$ cat config.mk
export PLATFORM = ihp-sg13g2
export DESIGN_NAME = guess_controller
export DESIGN_NICKNAME = d
export VERILOG_FILES = /design/src/rtl/guess_controller.sv
export SDC_FILE = /design/constraint.sdc
export NUM_CORES = 1
export LEC_CHECK = 0
export ABC_AREA = 1
export ABC_CLOCK_PERIOD_IN_PS = 1350
export BUFFER_PORTS_ARGS = -buffer_cell sg13g2_buf_4
export CELL_PAD_IN_SITES_DETAIL_PLACEMENT = 0
export CELL_PAD_IN_SITES_GLOBAL_PLACEMENT = 1
export CORE_ASPECT_RATIO = 0.75
export CORE_MARGIN = 30
export CORE_UTILIZATION = 45
export CTS_BUF_LIST = sg13g2_buf_2
export CTS_CLUSTER_SIZE = 4
export DETAILED_ROUTE_END_ITERATION = 6
export GPL_ROUTABILITY_DRIVEN = 0
export PLACE_DENSITY_LB_ADDON = 0.1
export RECOVER_POWER = 100
export REMOVE_ABC_BUFFERS = 1
export SETUP_SLACK_MARGIN = 0.3
export SLEW_MARGIN = 5
export SYNTH_ARGS = -nofsm -noshare
export SYNTH_HDL_FRONTEND = slang
export SYNTH_SLANG_ARGS = --single-unit
$ cat constraint.sdc
create_clock -name clk -period 1.35 [get_ports clk]
set_clock_uncertainty 0.2 [all_clocks]
set_input_delay 0.27 -clock clk [delete_from_list [all_inputs] [get_ports clk]]
set_output_delay 0.27 -clock clk [all_outputs]
set_load 0.05 [all_outputs]
$ cat src/rtl/guess_controller.sv
// guess_controller: round control for the guessing game. Consumes debounced
// button pulses, draws a secret from a free-running LFSR, tracks the guess and
// remaining tries, and drives registered hint/win/lose indications.
module guess_controller #(
    parameter int unsigned WIDTH     = 4,
    parameter int unsigned MAX_TRIES = 7,
    parameter logic [7:0]  LFSR_SEED = 8'hA5
) (
    input  logic             clk,
    input  logic             rst,
    input  logic             start,
    input  logic             up,
    input  logic             down,
    input  logic             enter,
    output logic [WIDTH-1:0] guess,
    output logic [WIDTH-1:0] secret,
    output logic [3:0]       tries_left,
    output logic             hint_high,
    output logic             hint_low,
    output logic             win,
    output logic             lose
);

    localparam int unsigned TRIES_W = 4;
    localparam logic [TRIES_W-1:0] TRIES_INIT = TRIES_W'(MAX_TRIES);
    localparam logic [WIDTH-1:0]   GUESS_MAX  = {WIDTH{1'b1}};
    localparam logic [WIDTH-1:0]   GUESS_MIN  = {WIDTH{1'b0}};

    typedef enum logic [1:0] {
        IDLE = 2'd0,
        PLAY = 2'd1,
        WIN  = 2'd2,
        LOSE = 2'd3
    } state_t;

    state_t             state_q, state_n;
    logic [7:0]         lfsr_q, lfsr_n;
    logic [WIDTH-1:0]   guess_n, secret_n;
    logic [TRIES_W-1:0] tries_n;
    logic               hint_high_n, hint_low_n, win_n, lose_n;
    logic               lfsr_fb;

    // State and output registers; synchronous reset overrides every input.
    always_ff @(posedge clk) begin
        if (rst) begin
            state_q    <= IDLE;
            lfsr_q     <= LFSR_SEED;
            guess      <= '0;
            secret     <= '0;
            tries_left <= '0;
            hint_high  <= 1'b0;
            hint_low   <= 1'b0;
            win        <= 1'b0;
            lose       <= 1'b0;
        end else begin
            state_q    <= state_n;
            lfsr_q     <= lfsr_n;
            guess      <= guess_n;
            secret     <= secret_n;
            tries_left <= tries_n;
            hint_high  <= hint_high_n;
            hint_low   <= hint_low_n;
            win        <= win_n;
            lose       <= lose_n;
        end
    end

    // Next-state and next-output logic; priority start > enter > up/down.
    always_comb begin
        state_n     = state_q;
        guess_n     = guess;
        secret_n    = secret;
        tries_n     = tries_left;
        hint_high_n = hint_high;
        hint_low_n  = hint_low;
        win_n       = win;
        lose_n      = lose;

        lfsr_fb = lfsr_q[7] ^ lfsr_q[5] ^ lfsr_q[4] ^ lfsr_q[3];
        lfsr_n  = {lfsr_q[6:0], lfsr_fb};

        if (start) begin
            secret_n    = lfsr_q[WIDTH-1:0];
            guess_n     = '0;
            tries_n     = TRIES_INIT;
            hint_high_n = 1'b0;
            hint_low_n  = 1'b0;
            win_n       = 1'b0;
            lose_n      = 1'b0;
            state_n     = PLAY;
        end else if (state_q == PLAY) begin
            if (enter) begin
                if (guess == secret) begin
                    win_n       = 1'b1;
                    hint_high_n = 1'b0;
                    hint_low_n  = 1'b0;
                    state_n     = WIN;
                end else begin
                    hint_high_n = (guess > secret);
                    hint_low_n  = (guess < secret);
                    if (tries_left != '0) begin
                        tries_n = tries_left - TRIES_W'(1);
                    end
                    if (tries_left <= TRIES_W'(1)) begin
                        lose_n  = 1'b1;
                        state_n = LOSE;
                    end
                end
            end else if (up && !down) begin
                if (guess != GUESS_MAX) begin
                    guess_n = guess + WIDTH'(1);
                end
            end else if (down && !up) begin
                if (guess != GUESS_MIN) begin
                    guess_n = guess - WIDTH'(1);
                end
            end
        end
    end

endmodule

==> flow_summary_export.csv, run 1 <==
group,metric,value,unit
outcome,outcome,"finished clean",
grt,grt_max_degree,9,
setup_path,rrSetupSlack,0.06,ns
grt,grt_overflow,0,
final_layout,finalNonFillerCells,229,
routing,vias,1147,
yosys,syn_area,2350,um^2
power,clockPowerShare,15.3,%
timing,min_period_over_period,95.55,%
timing,drv_fanout,0,
timing,setup_viol,0,
clock_tree,numCtsBuffers,5,
yosys,synth_area_leaders,"dfrbpq_1, nand2_1, nor2_1",
clock_tree,clkLatencyLatePin,0.21,ns
final_layout,final_common_cell,"tiehi",
run,maxCapViolations,0,
timing,fin_setup_tns,0,ns
grt,grt_usage,3.661,%
routing,ant_nets,0,
setup_path,critPathLaunchType,"flop",
yosys,synth_seq_cells,26,
grt,grt_pass1_vias,1158,
grt,grtUsagemetal3,5.675,%
final_layout,drive_above_1_share,24.45,%
clock_tree,cts_tree,"done",
final_layout,design_area,3362,um^2
setup_path,critPathKind,"reg2reg",
power,powerDensity,460.8,nW/um^2
placement,portBuffers,21,
routing,wl,4.693,mm
setup_path,required,1.23,ns
worst_hold_path,min_path_type,"in2reg",
setup_path,cp-end-kind,"flop",
final_layout,n_antenna_cell,0,
floorplanning,fp.dieArea,17580,um^2
timing,worst_pin_slew,0.2803,ns
grt,busiest_layer,"Metal2",
final_layout,syn2layout_area_growth,43.09,%
routing,wl_metal2,2.735,mm
floorplanning,fp-row-count,16,
yosys,synth_cell_type_count,21,
placement,place_worst_setup_slack,0.004172,ns
power,pwr-share-comb,14.1,%
clock_tree,clkTransAtPathRegs,0.09,ns
clock_tree,cts.sinks,26,
final_layout,finalNetCount,235,
setup_path,cp.arrival,1.17,ns
yosys,synth_top_cell_by_area,"dfrbpq_1",
timing,slew_headroom,88.82,%
floorplanning,core-area,5022,um^2
timing,worst_slack,0.06001,ns
routing,drtIter0Drc,61,
timing,rsz0062_at_grt,"true",
yosys,synth_seq_area_share,54.21,%
placement,place_inst,208,
grt,grt_first_pass_wirelength,7.207,mm
floorplanning,die_w,143.4,um
routing,wl_per_cell,20.49,um
floorplanning,start_util,46.78,%
timing,max_freq,775.2,MHz
grt,grt_util_metal2,9.282,%
yosys,yosys_warnings,1,
power,p_leak,128.9,nW
power,p_seq_share,70.7,%
routing,wl_metal4,75,um
power,vdd_ir_drop_max,5596,uV
floorplanning,io_pins,22,
timing,finalCriticalPeriod,1.290,ns
power,p_sw,306.0,uW
final_layout,final_cell_mix,"tiehi, nand2_1, dfrbpq_1, buf_1, inv_1",
clock_tree,root_buffer,"buf_2",
grt,antenna_found_initial,0,
clock_tree,clockBufferDepth,2,
routing,dr_wl_metal3,1.882,mm
yosys,avgSynthCellArea,15.36,um^2
yosys,synth_top_area_share,54.21,%
timing,hold_viol,0,
timing,slew_viol_final,0,
yosys,synthCells,153,
routing,dr.pass1.iters,4,
setup_path,worstPathMaxFanout,6,
placement,dp_hpwl,3.493,mm
power,swShare,19.75,%
floorplanning,fp.dieH,122.6,um
floorplanning,tap_cells,0,
routing,drc,0,
power,p_int,1.243,mW
grt,metal4_usage,0,%
placement,place_area,2894,um^2
routing,vias_per_cell,5.009,
clock_tree,ctsHtreeMaxLevel,2,
## per-layer routing
layer | up-vias | part of all wire, %
Metal3 | 24 | 40
Metal1 | 629 | -
Metal4 | 0 | 1.6
Metal5 | - | 0
Metal2 | 494 | 58
## metrics by stage
stage / power (mW) / utilization, % / hold WS (ns)
6_report: 1.549 / 66.94 / 0.08029
5_1_grt: 1.605 / 66.94 / 0.07262
4_1_cts: 1.542 / 63.37 / 0.007679
3_5_place_dp: 1.303 / 57.62 / 0.07221
3_3_place_gp: 1.300 / 57.62 / 0.06230
2_1_floorplan: 1.234 / - / 0.05261
## what timing repair did
item | in CTS | in global routing
hold buffers | 0 | 2
pin swaps | 3 | 4
endpoints found under the setup margin | 23 | 29
hold endpoints to repair | 0 | 2
setup buffers | 9 | 3
gates resized for setup | 31 | 30
## cells by family (layout without fill, tap and decap cells)
kind of cell / after synthesis / in the layout / synth area share [%]
flip-flops: 26 / 26 / 54.21
AND/OR/NAND/NOR: 70 / 70 / 24.02
other: 1 / 26 / 0.3089
buffers and inverters: 23 / 74 / 6.178
XOR/XNOR: 10 / 10 / 6.178
AO/OA/AOI/OAI: 23 / 23 / 9.108
## Yosys cell counts
cell / count
tiehi: 1
a21oi_1: 12
inv_1: 18
buf_4: 1
nor2_2: 1
dfrbpq_1: 26
xor2_1: 2
nor2_1: 18
nand2_2: 2
nor3_1: 4
o21ai_1: 8
nand3b_1: 1
nand4_1: 2
nand2_1: 28
nand2b_1: 4
a22oi_1: 3
xnor2_1: 8
inv_4: 1
nand3_1: 6
nor2b_1: 4
inv_2: 3
## path summary, 6_finish.rpt
check             startpoint   endpoint  cells after the start
setup / recovery    guess[1]   guess[2]                      7
hold reg to reg    lfsr_q[2]  lfsr_q[3]                      2
setup reg to reg    guess[1]   guess[2]                      7
hold / removal           rst  lfsr_q[6]                      2
## flip-flops by register name, indices dropped and copies added (netlist names), 2 cells and up
register	count
guess	4
lfsr_q	8
secret	4
state_q	2
tries_left	4
## final cells by class
cell class | count | area [um^2]
inverter | 22 | 134.3
multi-input combinational | 103 | 990.7
sequential | 26 | 1283
tie | 26 | 188.7
fill | 256 | 1660
clock buffer | 5 | 45.36
clock inverter | 2 | 10.89
timing repair buffer | 45 | 709.4
## worst max-delay path: stages, from the launching register on
cell	delay [ns]
dfrbpq_1	0.27
buf_8	0.11
nor3_2	0.04
nand3_1	0.05
nand3b_1	0.25
inv_2	0.08
o21ai_1	0.08
nor2_1	0.08
## power by group through the flow
stage / Clock, mW / Combinational (mW) / Sequential [mW]
2_1_floorplan: 0 / 0.0893 / 1.14
3_3_place_gp: 0 / 0.187 / 1.11
3_5_place_dp: 0 / 0.189 / 1.11
4_1_cts: 0.248 / 0.200 / 1.09
5_1_grt: 0.271 / 0.239 / 1.09
6_report: 0.236 / 0.218 / 1.09
Note: power is estimated with default switching activity, not from simulation.
==> inputs of run 2 (changes only) <==
--- a/constraint.sdc
+++ b/constraint.sdc
@@ -4,2 +4,2 @@
 set_output_delay 0.27 -clock clk [all_outputs]
-set_load 0.05 [all_outputs]
+set_load 0.01 [all_outputs]
==> flow_summary_export.csv, run 2 (same netlist as run 1, synthesis figures left out) <==
group,metric,value,unit
setup_path,reg2regPathDepth,7,
timing,setup_viol,0,
timing,worst_slack,0.07418,ns
grt,grt_usage,3.830,%
outcome,outcome,"finished clean",
setup_path,critPathBufInv,2,
setup_path,crit_chain,"buf_8, nor3_2, nand3_1, nand3b_1, inv_2, o21ai_1, nor2_1",
final_layout,design_area,3373,um^2
final_layout,n_antenna_cell,0,
floorplanning,die_w,143.4,um
timing,slew_headroom,87.94,%
worst_hold_path,whs_endpoint,"lfsr_q[3]",
setup_path,critPathKind,"reg2reg",
grt,antenna_found_initial,0,
floorplanning,fp-row-count,16,
placement,place_inst,208,
grt,grt_max_degree,9,
final_layout,syn2layout_area_growth,43.55,%
routing,drc,0,
setup_path,critical-path-slowest-cell,"dfrbpq_2",
routing,drtIter0Drc,47,
final_layout,final_cell_mix,"tiehi, buf_1, dfrbpq_1",
clock_tree,ctsHtreeMaxLevel,2,
floorplanning,fp.dieH,122.6,um
clock_tree,numCtsBuffers,5,
setup_path,cp_top_family,"simple AND/OR/NAND/NOR gates",
routing,dr.pass1.iters,4,
final_layout,fin_util,67.16,%
clock_tree,root_buffer,"buf_2",
clock_tree,clkLatencyLatePin,0.20,ns
clock_tree,clockBufferDepth,2,
timing,worst_pin_slew,0.3023,ns
placement,place_worst_setup_slack,0.004172,ns
timing,rsz0062_at_grt,"true",
run,maxCapViolations,0,
worst_hold_path,min_path_type,"reg2reg",
placement,place_area,2894,um^2
placement,dp_hpwl,3.493,mm
worst_hold_path,hold_path_depth,2,
timing,drv_fanout,0,
routing,vias,1142,
placement,portBuffers,21,
timing,hold_slack,0.09064,ns
final_layout,final_common_cell,"tiehi",
final_layout,largest_reg_flops,8,
final_layout,fillers,256,
routing,ant_nets,0,
setup_path,cp_slowest_stage_delay,0.24,ns
grt,grt_overflow,0,
power,p_total,1.511,mW
floorplanning,io_pins,22,
routing,vias_per_cell,4.880,
setup_path,rrSetupSlack,0.07,ns
final_layout,finalNetCount,240,
setup_path,reg2reg_from,"guess[1]",
grt,grt_first_pass_wirelength,7.531,mm
timing,max_freq,783.8,MHz
setup_path,reg2reg_to,"guess[2]",
timing,finalCriticalPeriod,1.276,ns
final_layout,drive_above_1_share,28.21,%
worst_hold_path,min_from,"lfsr_q[2]",
routing,wl,4.916,mm
clock_tree,cts_tree,"done",
floorplanning,tap_cells,0,
routing,wl_per_cell,21.01,um
floorplanning,start_util,46.78,%
timing,min_period_over_period,94.51,%
final_layout,finalNonFillerCells,234,
timing,slew_viol_final,0,
timing,fin_setup_tns,0,ns
power,p_leak,124.8,nW
power,powerDensity,447.9,nW/um^2
setup_path,cp.arrival,1.17,ns
clock_tree,clkTransAtPathRegs,0.08,ns
setup_path,required,1.25,ns
power,vdd_ir_drop_max,4494,uV
setup_path,worstPathMaxFanout,6,
setup_path,cp-end-kind,"flop",
grt,grt_pass1_vias,1189,
floorplanning,fp.dieArea,17580,um^2
final_layout,top_register,"lfsr_q",
floorplanning,core-area,5022,um^2
clock_tree,cts.sinks,26,
setup_path,critPathLaunchType,"flop",
timing,hold_viol,0,
[run 2: tightest hold or removal path, delay by kind of cell (launching register included)]
kind                   cells  cell delay [ns]
flip-flops                 1             0.19
AND/OR/NAND/NOR            1             0.05
buffers and inverters      1             0.03
[run 2: how the worst max path moves through the flow]
stage,from,endpoint,cells past startpoint
floorplan,up,guess[0],6
global placement,up,guess[2],10
detailed placement,up,guess[1],7
CTS,guess[0],tries_left[0],10
global route,guess[1],guess[2],7
finish,guess[1],guess[2],7
[run 2: layout make-up]
class,instances,area [um^2],share of cell area (%)
Multi-Input combinational cell,103,1038,30.77
Clock buffer,5,45.36,1.345
Inverter,22,139.7,4.142
Sequential cell,26,1281,37.98
Timing Repair Buffer,50,669.5,19.85
Clock inverter,2,10.89,0.3228
Tie cell,26,188.7,5.594
[run 2: where the power goes]
part           internal, mW  switching, mW  total, mW
registers              1.07         0.0186       1.09
clock network        0.0792          0.156      0.235
logic                0.0794          0.103      0.182
total                  1.23          0.277       1.51
[run 2: routing by layer]
metal	GRT usage [%]	vias up	wire (um)
Metal3	5.859	21	1947
Metal1	-	639	-
Metal2	9.757	482	2874
Metal5	0	-	0
Metal4	0.05004	0	94
[run 2: timing repair]
| action | 4_1_cts | 5_1_grt |
|---|---|---|
| pin swaps | 4 | 7 |
| endpoints found under the hold margin | 0 | 2 |
| setup endpoints to repair | 18 | 22 |
| setup buffers | 13 | 3 |
| cloned | 0 | 0 |
| gates resized for setup | 36 | 24 |
| hold buffers | 0 | 3 |
==> inputs of run 3 (changes only) <==
CORE_ASPECT_RATIO = 0.9   (was 0.75)
SETUP_SLACK_MARGIN = unset   (was 0.3)
==> flow_summary_export.csv, run 3 (same netlist as run 1, synthesis figures left out) <==
group,metric,value,unit
routing,wl_metal2,2.422,mm
worst_hold_path,whs_endpoint,"state_q[0]",
floorplanning,fp-row-count,18,
outcome,outcome,"finished clean",
grt,grt_pass1_vias,1130,
final_layout,n_antenna_cell,0,
final_layout,seq_area,1276,um^2
timing,rsz0062_at_grt,"false",
grt,grt_max_degree,9,
setup_path,cp_top_family,"buffers and inverters",
final_layout,top_register,"lfsr_q",
grt,grt_overflow,0,
power,powerDensity,509.6,nW/um^2
run,maxCapViolations,0,
routing,wl_per_cell,19.19,um
clock_tree,root_buffer,"buf_2",
setup_path,cp.arrival,1.13,ns
timing,finalCriticalPeriod,1.248,ns
final_layout,multi_input_area,923.5,um^2
timing,slew_viol_final,0,
routing,ant_nets,0,
routing,wl,4.144,mm
setup_path,cp_slowest_stage_delay,0.36,ns
final_layout,final_common_cell,"nand2_1",
grt,grt_usage,3.448,%
power,p_total,1.472,mW
setup_path,crit_chain,"dlygate4sd3_1, buf_1, nor2_1, inv_1, buf_1, nor3_1",
clock_tree,clkTransAtPathRegs,0.07,ns
setup_path,critical-path-slowest-cell,"dlygate4sd3_1",
grt,antenna_found_initial,0,
timing,max_freq,801.6,MHz
setup_path,critPathLaunchType,"input pin",
routing,vias_per_cell,5.046,
floorplanning,io_pins,22,
final_layout,design_area,2889,um^2
placement,place_area,2887,um^2
worst_hold_path,min_path_type,"in2reg",
placement,dp_hpwl,3.424,mm
final_layout,final_cell_mix,"nand2_1, tiehi, dfrbpq_1",
routing,drc,0,
routing,dr.pass1.iters,4,
setup_path,critPathBufInv,4,
placement,place_worst_setup_slack,0.003213,ns
clock_tree,clockBufferDepth,2,
floorplanning,die_w,136.2,um
timing,fin_setup_tns,0,ns
timing,slew_headroom,89.82,%
timing,worst_slack,0.1025,ns
setup_path,reg2reg_to,"guess[0]",
timing,drv_fanout,0,
timing,min_period_over_period,92.41,%
setup_path,cp-end-kind,"flop",
worst_hold_path,min_from,"start",
clock_tree,cts_tree,"done",
setup_path,reg2reg_from,"guess[1]",
floorplanning,core-area,5160,um^2
timing,setup_viol,0,
timing,worst_pin_slew,0.2553,ns
routing,vias,1090,
floorplanning,start_util,45.53,%
setup_path,rrSetupSlack,0.11,ns
setup_path,worstPathMaxFanout,7,
setup_path,required,1.23,ns
clock_tree,ctsHtreeMaxLevel,2,
timing,hold_viol,0,
routing,drtIter0Drc,42,
clock_tree,cts.sinks,26,
floorplanning,fp.dieH,128.6,um
setup_path,reg2regPathDepth,7,
floorplanning,tap_cells,0,
power,p_leak,149.1,nW
final_layout,finalNetCount,222,
setup_path,critPathKind,"in2reg",
grt,grt_first_pass_wirelength,6.703,mm
power,vdd_ir_drop_max,4498,uV
placement,portBuffers,21,
final_layout,syn2layout_area_growth,22.93,%
routing,dr_wl_metal3,1.673,mm
clock_tree,clkLatencyLatePin,0.21,ns
routing,wl_metal4,48,um
setup_path,cpMostUsedCell,"buf_1",
final_layout,largest_reg_flops,8,
clock_tree,numCtsBuffers,5,
final_layout,drive_above_1_share,8.333,%
worst_hold_path,hold_path_depth,3,
final_layout,fillers,307,
floorplanning,fp.dieArea,17500,um^2
-- run 3: changes by cell type in the layout (fill, tap and decap cells not counted), moves of 5 or more --
cell	before	now
a21oi_2	7	0
nand2_1	19	28
buf_8	10	0
nor2_2	6	1
nor2_1	13	18
nand2_2	11	2
a21oi_1	5	12
-- run 3: area by class of cell --
cell class | instances | area share [%]
multi-input combinational | 103 | 31.97
timing repair buffer | 32 | 10.87
clock inverter | 2 | 0.3769
sequential | 26 | 44.16
clock buffer | 5 | 1.570
inverter | 22 | 4.523
tie | 26 | 6.533
-- run 3: where the power goes --
part	internal (mW)	switching, mW	total (mW)
Combinational	0.0597	0.0860	0.146
Sequential	1.07	0.0166	1.09
Clock	0.0790	0.157	0.236
-- run 3: worst max path at each step --
stage	start	endpoint	cells past startpoint
2_1_floorplan	up	guess[0]	6
3_3_place_gp	up	guess[0]	7
3_5_place_dp	up	guess[0]	7
4_1_cts	guess[3]	state_q[0]	9
5_1_grt	guess[1]	guess[0]	6
6_report	rst	tries_left[3]	6
-- run 3: through the flow --
step           hold WS (ns)  util, %  cells
2_1_floorplan       0.05261        -    177
3_3_place_gp        0.06269    55.94    207
3_5_place_dp        0.07230    55.94    207
4_1_cts            0.001248    57.03    214
5_1_grt             0.08480    55.98    216
6_report            0.08218    55.98    216
-- run 3: timing repair --
action                                 4_1_cts  5_1_grt
endpoints found under the hold margin        0        2
hold buffers                                 0        1
setup buffers                                0        1
setup endpoints to repair                    0        3
resized for setup                            0        1
-- run 3: metal layers --
metal	vias up	GRT usage, %	part of all wire (%)
Metal5	-	0	0
Metal2	470	9.113	58
Metal3	16	5.102	40
Metal1	604	-	-
Metal4	0	0.05376	1.2
-- run 3: tightest hold or removal path, delay by kind of cell --
kind / cells / cell delay (ns)
and+or+nand+nor: 1 / 0.06
AOI/OAI and AO/OA: 1 / 0.06
buffers and inverters: 1 / 0.06
